--- config.mk ---
export PLATFORM = ihp-sg13g2
export DESIGN_NAME = fifo_write_arbiter
export DESIGN_NICKNAME = d
export VERILOG_FILES = /design/src/rtl/fifo_write_arbiter.sv
export SDC_FILE = /design/constraint.sdc
export NUM_CORES = 1
export LEC_CHECK = 0
export BUFFER_PORTS_ARGS = -buffer_cell sg13g2_buf_2
export CELL_PAD_IN_SITES_DETAIL_PLACEMENT = 1
export CELL_PAD_IN_SITES_GLOBAL_PLACEMENT = 2
export CORE_ASPECT_RATIO = 2
export CORE_UTILIZATION = 21
export DETAILED_ROUTE_END_ITERATION = 10
export GPL_ROUTABILITY_DRIVEN = 0
export GPL_TIMING_DRIVEN = 0
export PLACE_DENSITY_LB_ADDON = 0.08
export SLEW_MARGIN = 10
export SYNTH_ARGS = -nofsm -noshare
export SYNTH_HDL_FRONTEND = slang
export SYNTH_SLANG_ARGS = --single-unit
--- constraint.sdc ---
create_clock -name clk -period 3.6 [get_ports clk]
set_clock_uncertainty 0.1 [all_clocks]
set_input_delay 0.72 -clock clk [delete_from_list [all_inputs] [get_ports clk]]
set_output_delay 0.72 -clock clk [all_outputs]
set_load 0.005 [all_outputs]
--- src/rtl/fifo_write_arbiter.sv ---
// -----------------------------------------------------------------------------
// fifo_write_arbiter
//
// Round-robin arbiter sharing the 64-bit push side of a single FIFO among
// N_REQ producer engines. A granted producer owns the FIFO for one burst.
// The burst ends on the producer's last flag or after MAX_BURST words,
// whichever comes first. The grant then rotates to the next requester.
// Every burst costs one arbitration cycle in IDLE before it starts.
//
// Optional build macro:
//   ARB_WATCHDOG_EN - adds a stall watchdog. A burst whose owner stops
//                     presenting valid (while the FIFO has room) for
//                     WD_CYCLES cycles is force-terminated, and wd_err pulses
//                     for one cycle. Without the macro, the grant is held
//                     indefinitely and wd_err is tied low.
//
// Parameters:
//   N_REQ     - number of requesters (2..8; 1 degenerates to IDLE/BURST toggle)
//   DATA_W    - word width, matches FIFO push width
//   MAX_BURST - maximum words per grant (1..255)
//   WD_CYCLES - watchdog stall limit in cycles (watchdog build only)
//
// Ports:
//   clk        in   clock, rising edge
//   rst_n      in   asynchronous active-low reset
//   req_valid  in   [N_REQ]        per-requester word valid
//   req_last   in   [N_REQ]        per-requester last word, qualified by valid
//   req_data   in   [N_REQ*DATA_W] packed words, requester i at [i*DATA_W +: DATA_W]
//   req_ready  out  [N_REQ]        per-requester accept, one-hot or zero
//   fifo_push  out                 push strobe to FIFO
//   fifo_d     out  [DATA_W]       data to FIFO
//   fifo_full  in                  FIFO full flag
//   grant_id   out  [3]            current or most recent granted requester
//   busy       out                 high while a burst is in progress
//   wd_err     out                 one-cycle pulse on watchdog release
// -----------------------------------------------------------------------------
module fifo_write_arbiter #(
   parameter int N_REQ     = 4,
   parameter int DATA_W    = 64,
   parameter int MAX_BURST = 8,
   parameter int WD_CYCLES = 16
) (
   input  logic                      clk,
   input  logic                      rst_n,
   input  logic [N_REQ-1:0]          req_valid,
   input  logic [N_REQ-1:0]          req_last,
   input  logic [N_REQ*DATA_W-1:0]   req_data,
   output logic [N_REQ-1:0]          req_ready,
   output logic                      fifo_push,
   output logic [DATA_W-1:0]         fifo_d,
   input  logic                      fifo_full,
   output logic [2:0]                grant_id,
   output logic                      busy,
   output logic                      wd_err
);

   typedef enum logic {
      IDLE  = 1'b0,
      BURST = 1'b1
   } state_t;

   state_t      state_reg, state_next;
   logic [2:0]  grant_reg, grant_next;
   logic [2:0]  rr_ptr_reg, rr_ptr_next;
   logic [7:0]  beat_cnt_reg, beat_cnt_next;
   logic        wd_err_reg, wd_err_next;

   // ---------------------------------------------------------------------------
   // Granted-requester selection. A one-hot decode of grant_reg keeps every
   // index in range even when N_REQ is not a power of two.
   // ---------------------------------------------------------------------------
   logic [N_REQ-1:0]  grant_onehot;
   logic [DATA_W-1:0] masked_word [N_REQ];

   generate
      for (genvar gi = 0; gi < N_REQ; gi++) begin : g_sel
         assign grant_onehot[gi] = (grant_reg == 3'(gi));
         assign masked_word[gi]  = grant_onehot[gi] ? req_data[gi*DATA_W +: DATA_W]
                                                    : '0;
      end
   endgenerate

   logic              sel_valid;
   logic              sel_last;
   logic [DATA_W-1:0] sel_data;

   assign sel_valid = |(req_valid & grant_onehot);
   assign sel_last  = |(req_last & grant_onehot);

   // AND-OR mux: at most one masked word is non-zero.
   always_comb begin
      sel_data = '0;
      for (int i = 0; i < N_REQ; i++) begin
         sel_data = sel_data | masked_word[i];
      end
   end

   // ---------------------------------------------------------------------------
   // Round-robin pick: first valid requester scanning from rr_ptr upwards,
   // wrapping modulo N_REQ. rr_ptr is always < N_REQ, so a single
   // conditional subtract performs the wrap.
   // ---------------------------------------------------------------------------
   logic       pick_found;
   logic [2:0] pick_idx;
   int         scan_idx;

   always_comb begin
      pick_found = 1'b0;
      pick_idx   = '0;
      scan_idx   = 0;
      for (int k = 0; k < N_REQ; k++) begin
         scan_idx = int'(rr_ptr_reg) + k;
         if (scan_idx >= N_REQ) begin
            scan_idx = scan_idx - N_REQ;
         end
         if (!pick_found && req_valid[scan_idx]) begin
            pick_found = 1'b1;
            pick_idx   = 3'(scan_idx);
         end
      end
   end

   // Pointer for the requester after the current grant, modulo N_REQ.
   logic [2:0] next_ptr;
   assign next_ptr = (int'(grant_reg) + 1 >= N_REQ) ? 3'd0 : grant_reg + 3'd1;

   // ---------------------------------------------------------------------------
   // Transfer and burst termination
   // ---------------------------------------------------------------------------
   logic in_burst;
   logic xfer;
   logic last_beat;
   logic burst_end;
   logic wd_fire;

   assign in_burst  = (state_reg == BURST);
   assign xfer      = in_burst & sel_valid & ~fifo_full;
   // beat_cnt counts completed transfers, so the transfer made while it equals
   // MAX_BURST-1 is word number MAX_BURST.
   assign last_beat = (beat_cnt_reg == 8'(MAX_BURST - 1));
   assign burst_end = xfer & (sel_last | last_beat);

`ifdef ARB_WATCHDOG_EN
   // Stall counter: counts burst cycles where the owner has nothing to offer
   // although the FIFO could accept. Back-pressure stalls are not the
   // producer's fault and never count.
   logic [15:0] stall_cnt_reg;
   logic        stall;

   assign stall   = in_burst & ~sel_valid & ~fifo_full;
   assign wd_fire = stall & (stall_cnt_reg == 16'(WD_CYCLES - 1));

   always_ff @(posedge clk or negedge rst_n) begin
      if (!rst_n) begin
         stall_cnt_reg <= '0;
      end else if (!in_burst || xfer || wd_fire) begin
         stall_cnt_reg <= '0;
      end else if (stall) begin
         stall_cnt_reg <= stall_cnt_reg + 16'd1;
      end
   end
`else
   logic unused_wd_cfg;

   assign wd_fire       = 1'b0;
   assign unused_wd_cfg = ^WD_CYCLES;
`endif

   // ---------------------------------------------------------------------------
   // FSM: state register
   // ---------------------------------------------------------------------------
   always_ff @(posedge clk or negedge rst_n) begin
      if (!rst_n) begin
         state_reg    <= IDLE;
         grant_reg    <= '0;
         rr_ptr_reg   <= '0;
         beat_cnt_reg <= '0;
         wd_err_reg   <= 1'b0;
      end else begin
         state_reg    <= state_next;
         grant_reg    <= grant_next;
         rr_ptr_reg   <= rr_ptr_next;
         beat_cnt_reg <= beat_cnt_next;
         wd_err_reg   <= wd_err_next;
      end
   end

   // ---------------------------------------------------------------------------
   // FSM: next state
   // ---------------------------------------------------------------------------
   always_comb begin
      state_next    = state_reg;
      grant_next    = grant_reg;
      rr_ptr_next   = rr_ptr_reg;
      beat_cnt_next = beat_cnt_reg;
      wd_err_next   = 1'b0;

      case (state_reg)
         IDLE: begin
            if (pick_found) begin
               grant_next    = pick_idx;
               beat_cnt_next = '0;
               state_next    = BURST;
            end
         end
         BURST: begin
            if (xfer) begin
               beat_cnt_next = beat_cnt_reg + 8'd1;
            end
            if (burst_end || wd_fire) begin
               rr_ptr_next = next_ptr;
               state_next  = IDLE;
            end
            wd_err_next = wd_fire;
         end
         default: begin
            state_next = IDLE;
         end
      endcase
   end

   // ---------------------------------------------------------------------------
   // Outputs. The datapath is combinational from the grant so a word moves in
   // the same cycle it is offered.
   // ---------------------------------------------------------------------------
   assign busy      = in_burst;
   assign req_ready = (in_burst && !fifo_full) ? grant_onehot : '0;
   assign fifo_push = xfer;
   assign fifo_d    = in_burst ? sel_data : '0;
   assign grant_id  = grant_reg;
   assign wd_err    = wd_err_reg;

endmodule

# --- After elaboration in Yosys (flattened, before gate mapping) ---
# Index checks and enable logic that the tools add are counted.
word_totals:
  input_bits: 267
  register_bits: 15
  elab_cells: 91
op_classes:
  reduce_logical: 14
  add_sub_neg: 10
  eq_ne: 6
  bitwise: 11
  muxes: 37
  magnitude_cmp: 9
op_table:
  columns: ["cell", "n"]
  rows:
  - ["64-bit 2-to-1 mux", 5]
  - ["64-bit OR", 3]
  - ["32-bit by 4-bit less-than comparator with 1-bit output (second input constant)", 4]
  - ["32-bit 2-to-1 mux", 4]
  - ["4-bit by 3-bit greater-or-equal comparator with 1-bit output (second input constant)", 4]
  - ["8-bit 2-to-1 mux", 2]
  - ["8-bit one-hot mux with 2 select lines", 1]
  - ["3-bit 2-to-1 mux", 5]
  - ["4-bit by 3-bit subtractor with 5-bit output (second input constant)", 3]
  - ["1-bit 2-to-1 mux", 14]
  - ["3-bit by 1-bit adder with 4-bit output (second input constant)", 2]
  - ["3-bit by 2-bit adder with 4-bit output (second input constant)", 2]
  - ["8-bit by 1-bit adder with 8-bit output (second input constant)", 1]
  - ["4-bit AND", 2]
  - ["1-bit binary-select mux with 2-bit select", 4]
  - ["8-bit by 3-bit == test with 1-bit output (second input constant)", 1]
  - ["4-bit OR reduction", 2]
  - ["3-bit by 2-bit == test with 1-bit output (second input constant)", 2]
  - ["2-bit AND reduction", 3]
  - ["1-bit logical AND", 4]
  - ["1-bit zero test", 4]
  - ["4-bit 2-to-1 mux", 1]
  - ["3-bit by 3-bit subtractor with 4-bit output (second input constant)", 1]
  - ["3-bit by 1-bit adder with 3-bit output (second input constant)", 1]
  - ["other kinds (9)", 12]

# --- Logic depth before layout (Yosys ltp) ---
# Gate-level depths: netlist of the first run.
logic_depth:
  ltp_word: 17
  depth_mapped: 7

# --- Worst setup path before layout of the first run ---
# No wires, ideal clock.
synth_path:
  kind: "input to output"
  startpoint: "input port req_valid[2]"
  endpoint: "output port fifo_push"
  path_slack_ns: 1.693
  cell_stages: 3
  arrival_ns: 1.087
  path_cell_list: "mux4_1 -> nand2_2 -> inv_2"
synth_between:
  elab_chain_len: 4
synth_lines:
  columns: ["element", "line", "rtl"]
  rows:
  - ["from (decl)", "45", "input logic [N_REQ-1:0] req_valid,"]
  - ["4-bit AND", "87", "assign sel_valid = |(req_valid & grant_onehot);"]
  - ["4-bit OR reduction", "87", null]
  - ["1-bit AND (2 in a row)", "137", "assign xfer = in_burst & sel_valid & ~fifo_full;"]
  - ["to (decl)", "49", "output logic fifo_push,"]
# Every way passes these cells.

# --- Worst setup path in the final report of the first run ---
layout_path:
  startpoint: "register grant_reg[0], in the netlist grant_id[0]"
  endpoint: "output port fifo_d[19]"
layout_between:
  elab_chain_len: 6
layout_lines:
  columns: ["element", "line", "rtl"]
  rows:
  - ["from (decl)", "63", "logic [2:0] grant_reg, grant_next;"]
  - ["from (signal assigned)", "181", "grant_reg <= grant_next;"]
  - ["3-bit by 1-bit == test with 1-bit output or 3-bit zero test (tied branches)", "77", "assign grant_onehot[gi] = (grant_reg == 3'(gi));"]
  - ["64-bit 2-to-1 mux", "78", "assign masked_word[gi] = grant_onehot[gi] ? req_data[gi*DATA_W +: DATA_W]"]
  - ["64-bit OR (2 in a row)", "94", "sel_data = sel_data | masked_word[i];"]
  - ["64-bit OR (*)", "94", null]
  - ["64-bit 2-to-1 mux (*)", "229", "assign fifo_d = in_burst ? sel_data : '0;"]
  - ["to (decl)", "50", "output logic [DATA_W-1:0] fifo_d,"]
# Mark *: on every way between the ends. The rest lies on a longest branch, timed or not.

==> impl_metrics.csv, run 1 <==
group,metric,value,unit
run_status,status,"completed",
final_layout,largest_reg_flops,8,
logic_synthesis,yosys.area.top_type,"mux4_1",
final_layout,nNetsFinal,872,
power_and_ir_drop,finalPower,2.33,mW
drt,routed_via_density,5.39,
critical_path,critPathKind,"reg2out",
sta,whs,209,ps
final_layout,drive_gt1_share,58.6,%
final_layout,n_antenna_cell,0,
logic_synthesis,yosys-top-cells-count,"mux4_1, and2_1, buf_1",
logic_synthesis,yosysMostFrequentCell,"mux4_1",
placement,hpwl,22.3,mm
hold_path,hp-class,"reg2reg",
cts,post-cts-setup-buffers,0,
floorplanning,num_rows,55,
grt,track_usage,9.08,%
placement,pre_cts_ws,1100,ps
placement,placed_cell_area,7900,µm²
grt,antenna_found_initial,0,
logic_synthesis,synthCells,235,
grt,grt-ovfl-total,0,
cts,htreeDepth,1,
floorplanning,ios,341,
grt,grt_pass1_vias,3582,
logic_synthesis,synth.top_cell.area_share,54.2,%
floorplanning,taps,0,
cts,cts_buffers,3,
floorplanning,core_area,21800,µm²
logic_synthesis,synth_flop_cell,"dfrbpq_1",
critical_path,cp_slowest_cell,"buf_1",
drt,ant_nets,0,
sta,tns,0,ps
placement,port_buffers,338,
sta,relSlewSlack,83.5,%
final_layout,multi_input_area,3700,µm²
cts,clk_latency,130,ps
sta,finalSetupViolCount,0,
cts,root_buffer,"buf_8",
drt,totalWireLength,24.1,mm
sta,worst_pin_slew,413,ps
sta,rsz0062_at_grt,"false",
power_and_ir_drop,ir_worst_vdd,0.00258,V
drt,wl_metal2,13.3,mm
floorplanning,initial_core_util,21.3,%
final_layout,syn_to_final_growth,72.0,%
final_layout,regArea,637,µm²
drt,metal3_length,10.7,mm
placement,place_inst,600,
critical_path,crit_path_start_kind,"flip-flop",
critical_path,crit_required,2780,ps
cts,clk_path_buf_depth,2,
logic_synthesis,synth_seq_cells,13,
run,cap_violations,0,
sta,max_freq,386,MHz
critical_path,path_buf_inv,6,
logic_synthesis,syn_area,4640,µm²
logic_synthesis,avgSynthCellArea,19.7,µm²
critical_path,cpLargestDelayFamily,"buffers and inverters",
sta,min_period,2590,ps
floorplanning,dieArea,34300,µm²
logic_synthesis,netlist_top_cells_area,"mux4_1, dfrbpq_1, and2_1",
critical_path,path_cells,"buf_8 > buf_4 > buf_1 > buf_2 > buf_1 > mux4_1 > and2_1 > buf_2",
critical_path,crit_path_end_kind,"output port",
final_layout,design_area,7980,µm²
sta,worst_slack,1010,ps
cts,cts_tree,"built",
grt,grt_max_degree,9,
final_layout,fillers,1632,
drt,drtPass1Iterations,4,
cts,cts_hold_buf,0,
power_and_ir_drop,powerDensity,292,nW/µm²
cts,cts_resized,0,
sta,drv_fanout,0,
power_and_ir_drop,p_leak,860,nW
critical_path,cp.arrival,1770,ps
sta,timing_hold_violations_final,0,
floorplanning,die_w,140,µm
cts,clk_pin_slew,30,ps
critical_path,crit_fanout,8,
critical_path,cp_slowest_stage_delay,310,ps
final_layout,stdcell_count,604,
drt,first_iter_violations,143,
logic_synthesis,ys_types,27,
drt,wl_per_cell,40.0,µm
cts,clkSinkCount,13,
drt,drc,0,
logic_synthesis,ys_seq_area_share,13.7,%
final_layout,fin_util,36.7,%
drt,routed-wl-metal4,181,µm
grt,grt_pass1_wl,33.0,mm
logic_synthesis,synth_warnings,1,
drt,vias,3256,
floorplanning,die_y,245,µm
sta,drv_slew,0,
sta,fin_crit_sh,71.9,%
-- where the power goes --
part	internal, mW	switching, mW	total [mW]
Clock	0.0624	0.0359	0.0990
Sequential	0.246	0.0171	0.263
Combinational	1.23	0.738	1.96
-- cells by family (layout without fill, tap and decap cells) --
kind of cell	after synthesis	in the layout	share of synthesized area (%)
mux	71	71	56.2
other cells	1	2	0.156
simple gates	99	99	20.1
compound gates	13	13	2.90
buf+inv	36	404	6.26
xor+xnor	2	2	0.626
flops	13	13	13.7
-- layer usage --
metal / track usage (%) / vias to the layer above / part of all wire [%]
Metal5: 0 / - / 0
Metal4: 0 / 0 / 0.75
Metal3: 13.9 / 28 / 44
Metal2: 23.4 / 1494 / 55
Metal1: - / 1734 / -
-- area by class of cell --
type | count | share of cell area (%)
clock buffer | 3 | 0.887
timing repair buffer | 364 | 40.8
multi-input combinational | 185 | 46.4
buffer | 30 | 3.21
sequential | 13 | 7.98
tie | 2 | 0.182
clock inverter | 1 | 0.0682
inverter | 6 | 0.432
-- final timing paths --
check / startpoint / to / slack (ps) / cells after the start
max: grant_id[0] / fifo_d[19] / 1010 / 8
max reg2reg: grant_id[0] / rr_ptr_reg[0] / 1940 / 7
max in group asynchronous: rst_n / rr_ptr_reg[0] / 2430 / 2
min in group asynchronous: rst_n / beat_cnt_reg[5] / 860 / 2
min: beat_cnt_reg[2] / beat_cnt_reg[2] / 210 / 1
min reg2reg: beat_cnt_reg[2] / beat_cnt_reg[2] / 210 / 1
-- cell usage in the layout, fill, tap and decap left out, types with 2 or more instances in the layout --
cell type,n
a221oi_1,2
nand3_1,2
mux2_1,5
buf_8,4
dfrbpq_1,13
and2_1,65
nand4_1,5
xor2_1,2
nand2b_1,3
tielo,2
a21oi_1,3
o21ai_1,7
inv_1,6
nand3b_1,6
nor2_1,7
nor3_1,2
and3_1,3
mux4_1,66
buf_2,346
nor2b_1,3
buf_1,46
Note: power is estimated with default switching activity, not from simulation.
==> run 2: changes to the inputs <==
ABC_AREA = 1   (was unset)
CORE_UTILIZATION = 15   (was 21)
clock period = 2.4 ns   (was 3.6 ns; I/O delays follow)
==> run 2 against run 1 <==
  * Die area rose by 18%
  * Sequential power rose by 65%
  * Core utilization fell by 8.6 points
  * Largest power group unchanged
  * Sequential cell count did not move
  * Clock power rose by 51%
  * First-iteration DRC count rose by 41%
  * Wire length rose by 20%
  * Register-to-register slack got worse by 1000 ps
  * Power rose by 34%
  * Highest routed layer is now Metal5
  * Combinational power rose by 29%
  * Setup slack got worse by 830 ps
==> impl_metrics.csv, run 2 <==
group,metric,value,unit
run_status,status,"completed",
critical_path,cp_slowest_stage_delay,270,ps
sta,max_freq,452,MHz
power_and_ir_drop,powerDensity,416,nW/µm²
logic_synthesis,avgSynthCellArea,10.3,µm²
placement,port_buffers,338,
critical_path,path_buf_inv,5,
final_layout,final_common_cell,"buf_2",
power_and_ir_drop,seqPwrFrac,14.0,%
cts,htreeDepth,1,
grt,grt-ovfl-total,0,
logic_synthesis,synthCells,391,
placement,place_inst,769,
logic_synthesis,ys_seq_area_share,15.8,%
drt,drtPass1Iterations,4,
final_layout,nNetsFinal,1041,
floorplanning,ios,341,
sta,min_period,2210,ps
power_and_ir_drop,p_leak,1150,nW
logic_synthesis,synth.top_cell.area_share,34.4,%
drt,routed_via_density,5.87,
power_and_ir_drop,power.share.combinational,81.3,%
logic_synthesis,syn_area,4050,µm²
critical_path,critPathKind,"reg2out",
grt,grt_pass1_vias,4554,
sta,rsz0062_at_grt,"false",
power_and_ir_drop,clkPwrFrac,4.8,%
placement,hpwl,26.3,mm
floorplanning,num_rows,61,
cts,post-cts-setup-buffers,0,
drt,totalWireLength,28.9,mm
grt,grt_pass1_wl,38.9,mm
cts,cts_tree,"built",
final_layout,n_antenna_cell,0,
logic_synthesis,synth_xor_area_share,0.718,%
critical_path,rrSetupSlack,910,ps
final_layout,stdcell_count,773,
cts,clkSinkCount,13,
sta,worst_pin_slew,269,ps
sta,timing_hold_violations_final,0,
logic_synthesis,synth_comb_area_leader,"compound AO/OA/AOI/OAI gates",
floorplanning,taps,0,
logic_synthesis,ys_area,4040,µm²
final_layout,fin_util,28.1,%
logic_synthesis,synthSimpleGateAreaFrac,19.4,%
floorplanning,core_area,26700,µm²
cts,clk_latency,130,ps
cts,cts_buffers,3,
power_and_ir_drop,switchingPower,1.59,mW
run,cap_violations,0,
sta,finalSetupViolCount,0,
logic_synthesis,synth_flop_cell,"dfrbpq_1",
power_and_ir_drop,swShare,50.9,%
floorplanning,initial_core_util,15.2,%
sta,relSlewSlack,89.3,%
floorplanning,dieArea,40400,µm²
logic_synthesis,yosysMostFrequentCell,"a22oi_1",
logic_synthesis,yosys-top-cells-count,"a22oi_1, a21oi_1, nand2_1",
critical_path,crit_path_start_kind,"flip-flop",
sta,drv_slew,0,
critical_path,critPathMostFrequentCell,"buf_1",
sta,tns,0,ps
logic_synthesis,yosys.area.top_type,"a22oi_1",
logic_synthesis,synth.area.mux_share,0,%
sta,drv_fanout,0,
sta,whs,197,ps
floorplanning,die_w,151,µm
final_layout,drive_gt1_share,46.1,%
critical_path,cp_slowest_cell,"dfrbpq_1",
critical_path,cp.arrival,1630,ps
sta,fin_crit_sh,92.2,%
logic_synthesis,synth_compound_area_share,52.8,%
grt,track_usage,8.83,%
hold_path,hp-class,"reg2reg",
final_layout,mostFrequentLayoutCells,"buf_2, a22oi_1, a21oi_1",
critical_path,crit_fanout,8,
final_layout,syn_to_final_growth,85.0,%
cts,clk_path_buf_depth,2,
drt,drc,0,
power_and_ir_drop,ir_worst_vdd,0.00411,V
drt,ant_nets,0,
critical_path,path_cells,"nand2_1 > inv_1 > buf_1 > buf_1 > buf_1 > a22oi_1 > a21oi_1 > buf_2",
cts,clk_pin_slew,30,ps
critical_path,cpLargestDelayFamily,"buffers and inverters",
cts,root_buffer,"buf_8",
critical_path,crit_required,1820,ps
drt,wl_per_cell,37.4,µm
logic_synthesis,synth_seq_cells,13,
logic_synthesis,synth_warnings,1,
logic_synthesis,netlist_top_cells_area,"a22oi_1, a21oi_1, dfrbpq_1",
grt,antenna_found_initial,0,
critical_path,crit_path_end_kind,"output port",
drt,first_iter_violations,201,
drt,vias,4535,
final_layout,largest_reg_flops,8,
power_and_ir_drop,finalPower,3.12,mW
floorplanning,die_y,267,µm
power_and_ir_drop,intPower,1.53,mW
grt,grt_max_degree,9,
logic_synthesis,ys_types,23,
==> run 2: through the flow <==
| stage | area, µm² | worst slack [ps] |
|---|---|---|
| floorplan | 4050 | 960 |
| global placement | 7120 | 485 |
| detailed placement | 7400 | 237 |
| CTS | 7480 | 90.3 |
| global route | 7480 | 7.59 |
| finish | 7480 | 187 |
==> run 2: power by group through the flow <==
stage | Sequential, mW | Combinational (mW) | Clock (mW)
2_1_floorplan | 0.427 | 1.18 | 0
3_3_place_gp | 0.438 | 2.36 | 0
3_5_place_dp | 0.439 | 2.55 | 0
4_1_cts | 0.437 | 2.56 | 0.150
5_1_grt | 0.444 | 2.81 | 0.157
6_report | 0.435 | 2.53 | 0.149
==> run 2: logic make-up (layout without fill, tap and decap cells) <==
logic type / Yosys count / count (layout)
xor gates and xnor gates: 2 / 2
and+or+nand+nor: 99 / 99
DFF: 13 / 13
buffers and inverters: 66 / 447
AOI/OAI and AO/OA: 210 / 210
other: 1 / 2
==> run 2: worst paths after layout <==
path | from | to | cells past startpoint
worst max register to register | rr_ptr_reg[0] | beat_cnt_reg[2] | 12
min in group asynchronous | rst_n | beat_cnt_reg[2] | 2
worst max-delay path | grant_id[1] | fifo_d[16] | 8
max in group asynchronous | rst_n | grant_id[1] | 2
worst min-delay path | beat_cnt_reg[1] | beat_cnt_reg[1] | 2
worst min register to register | beat_cnt_reg[1] | beat_cnt_reg[1] | 2
==> run 2: area by class of cell <==
class / instances / area (µm²)
Buffer: 36 / 278
Clock buffer: 3 / 70.8
Clock inverter: 1 / 5.44
Fill cell: 2210 / 19200
Inverter: 30 / 172
Multi-Input combinational cell: 311 / 2950
Sequential cell: 13 / 637
Tie cell: 2 / 14.5
Timing Repair Buffer: 377 / 3350
==> run 2: worst reg2reg max path, stage delays in order, from the launching register on <==
cell      delay (ps)
dfrbpq_1         190
buf_8             80
buf_1            190
inv_4             80
nand2_1           40
nand2_1          100
nor2_2            90
nand2_1           90
nand2_2          120
inv_2            110
a21oi_1           80
inv_1             40
a21oi_1           60
==> run 2: timing repair <==
item                       4_1_cts  5_1_grt
setup endpoints to repair        0        4
hold buffers                     0        0
gates resized for setup          0        3
==> run 2: layer usage <==
layer	share of wire [%]	GRT usage (%)	routed length, µm
Metal2	51	21.8	14800
Metal3	47	14.1	13600
Metal4	1.6	0.0539	477
Metal5	0.26	0	74
==> run 3: changes to the inputs <==
CELL_PAD_IN_SITES_DETAIL_PLACEMENT = 0   (was 1)
REMOVE_ABC_BUFFERS = 1   (was unset)
SLEW_MARGIN = 20   (was 10)
==> run 3 against run 2 <==
  * Register-to-register slack got worse by 220 ps
  * Die area unchanged
  * Power is 2.6% lower
  * First-iteration DRC count fell by 7.0%
  * Count of clock-buffer cells in the layout stayed put
  * Setup slack worse by 5.0 ps
  * Combinational power down 3%
  * Clock power barely moved
  * Wire length shrank 5.5%
  * Critical path depth unchanged
  * Fmax down 0.23%
  * Largest power group unchanged
==> impl_metrics.csv, run 3 (synthesis results as in run 2) <==
group,metric,value,unit
final_layout,n_antenna_cell,0,
run,cap_violations,0,
floorplanning,dieArea,40400,µm²
sta,fin_crit_sh,92.4,%
drt,totalWireLength,27.4,mm
power_and_ir_drop,swShare,50.9,%
drt,wl_metal2,12.0,mm
floorplanning,die_y,267,µm
critical_path,crit_fanout,8,
sta,timing_hold_violations_final,0,
critical_path,rrSetupSlack,690,ps
cts,cts_tree,"built",
drt,first_iter_violations,187,
final_layout,nNetsFinal,1025,
drt,routed_via_density,5.70,
sta,worst_pin_slew,244,ps
final_layout,drive_gt1_share,47.3,%
cts,clk_path_buf_depth,2,
sta,relSlewSlack,90.3,%
critical_path,crit_path_end_kind,"output port",
grt,grt-ovfl-total,0,
placement,place_inst,754,
grt,track_usage,8.26,%
final_layout,stdcell_count,757,
final_layout,fillers,2005,
cts,clk_pin_slew,30,ps
grt,grt_max_degree,9,
cts,post-cts-setup-buffers,0,
drt,ant_nets,0,
critical_path,r2r-start,"grant_id[0]",
power_and_ir_drop,intPower,1.49,mW
sta,max_freq,451,MHz
placement,port_buffers,338,
floorplanning,initial_core_util,15.2,%
power_and_ir_drop,power.share.combinational,80.6,%
floorplanning,ios,341,
power_and_ir_drop,powerDensity,413,nW/µm²
sta,min_period,2220,ps
critical_path,crit_path_start_kind,"flip-flop",
run_status,status,"completed",
critical_path,critPathKind,"reg2out",
critical_path,ff2ff_path_depth,10,
critical_path,cp.arrival,1640,ps
placement,hpwl,24.3,mm
final_layout,regArea,637,µm²
drt,metal3_length,14.9,mm
critical_path,crit_required,1820,ps
power_and_ir_drop,clkPwrFrac,5.0,%
critical_path,cp-startpoint,"grant_id[1]",
power_and_ir_drop,seqPwrFrac,14.5,%
cts,clkSinkCount,13,
sta,drv_fanout,0,
hold_path,hp-start,"beat_cnt_reg[1]",
final_layout,final_common_cell,"buf_2",
drt,top_layer,"Metal5",
hold_path,hp-class,"reg2reg",
final_layout,syn_to_final_growth,81.8,%
drt,drc,0,
final_layout,mostFrequentLayoutCells,"buf_2, a22oi_1, a21oi_1",
cts,cts_buffers,3,
cts,root_buffer,"buf_8",
floorplanning,taps,0,
drt,vias,4313,
power_and_ir_drop,ir_worst_vdd,0.00457,V
cts,cts_hold_buf,0,
drt,drtPass1Iterations,4,
power_and_ir_drop,p_leak,1230,nW
sta,rsz0062_at_grt,"false",
cts,clk_latency,130,ps
drt,wl_per_cell,36.1,µm
final_layout,largest_reg_flops,8,
grt,grt_pass1_vias,4410,
cts,cts_resized,1,
sta,finalSetupViolCount,0,
grt,grt_pass1_wl,36.4,mm
sta,tns,0,ps
grt,antenna_found_initial,0,
final_layout,multi_input_area,2950,µm²
floorplanning,core_area,26700,µm²
cts,htreeDepth,1,
floorplanning,die_w,151,µm
hold_path,min_path_cells,2,
sta,drv_slew,0,
floorplanning,num_rows,61,
power_and_ir_drop,switchingPower,1.55,mW
drt,routed-wl-metal4,354,µm
power_and_ir_drop,finalPower,3.04,mW
-- run 3: layer usage --
metal	vias to the layer above	GRT usage [%]
Metal5	-	0
Metal4	8	0.291
Metal3	68	15.5
Metal2	2036	17.2
Metal1	2201	-
-- run 3: stage by stage --
step	utilization (%)	hold WS, ps	setup WS, ps	instance area, µm²
3_5_place_dp	27.3	181	107	7280
3_3_place_gp	25.7	179	-518	6840
2_1_floorplan	-	169	497	3780
6_report	27.6	189	182	7360
5_1_grt	27.6	214	24.0	7360
4_1_cts	27.6	190	23.5	7360
-- run 3: cell type report --
cell class	count	share of cell area, %
Timing Repair Buffer	397	47.6
Multi-Input combinational cell	311	40.1
Sequential cell	13	8.66
Inverter	30	2.37
Clock buffer	3	0.962
Tie cell	2	0.197
Clock inverter	1	0.0740
-- run 3: critical path, stage by stage (launching register included) --
cell and delay, ps:
dfrbpq_1 280, nand2_1 170, inv_1 140, buf_1 190, buf_2 190, buf_1 210
a22oi_1 100, a21oi_1 100, buf_2 110
-- run 3: power by group through the flow --
stage / registers, mW / clock network (mW) / logic [mW]
after detailed placement: 0.442 / 0 / 2.47
after floorplan: 0.437 / 0 / 1.13
after global placement: 0.452 / 0 / 2.45
final: 0.439 / 0.150 / 2.45
after CTS: 0.439 / 0.151 / 2.48
after global routing: 0.446 / 0.156 / 2.74
-- run 3: path summary, 6_finish.rpt --
path                                   end
setup / recovery                fifo_d[53]
hold reg to reg            beat_cnt_reg[1]
max in group asynchronous    rr_ptr_reg[0]
min in group asynchronous  beat_cnt_reg[5]
setup reg to reg             rr_ptr_reg[0]
hold / removal             beat_cnt_reg[1]
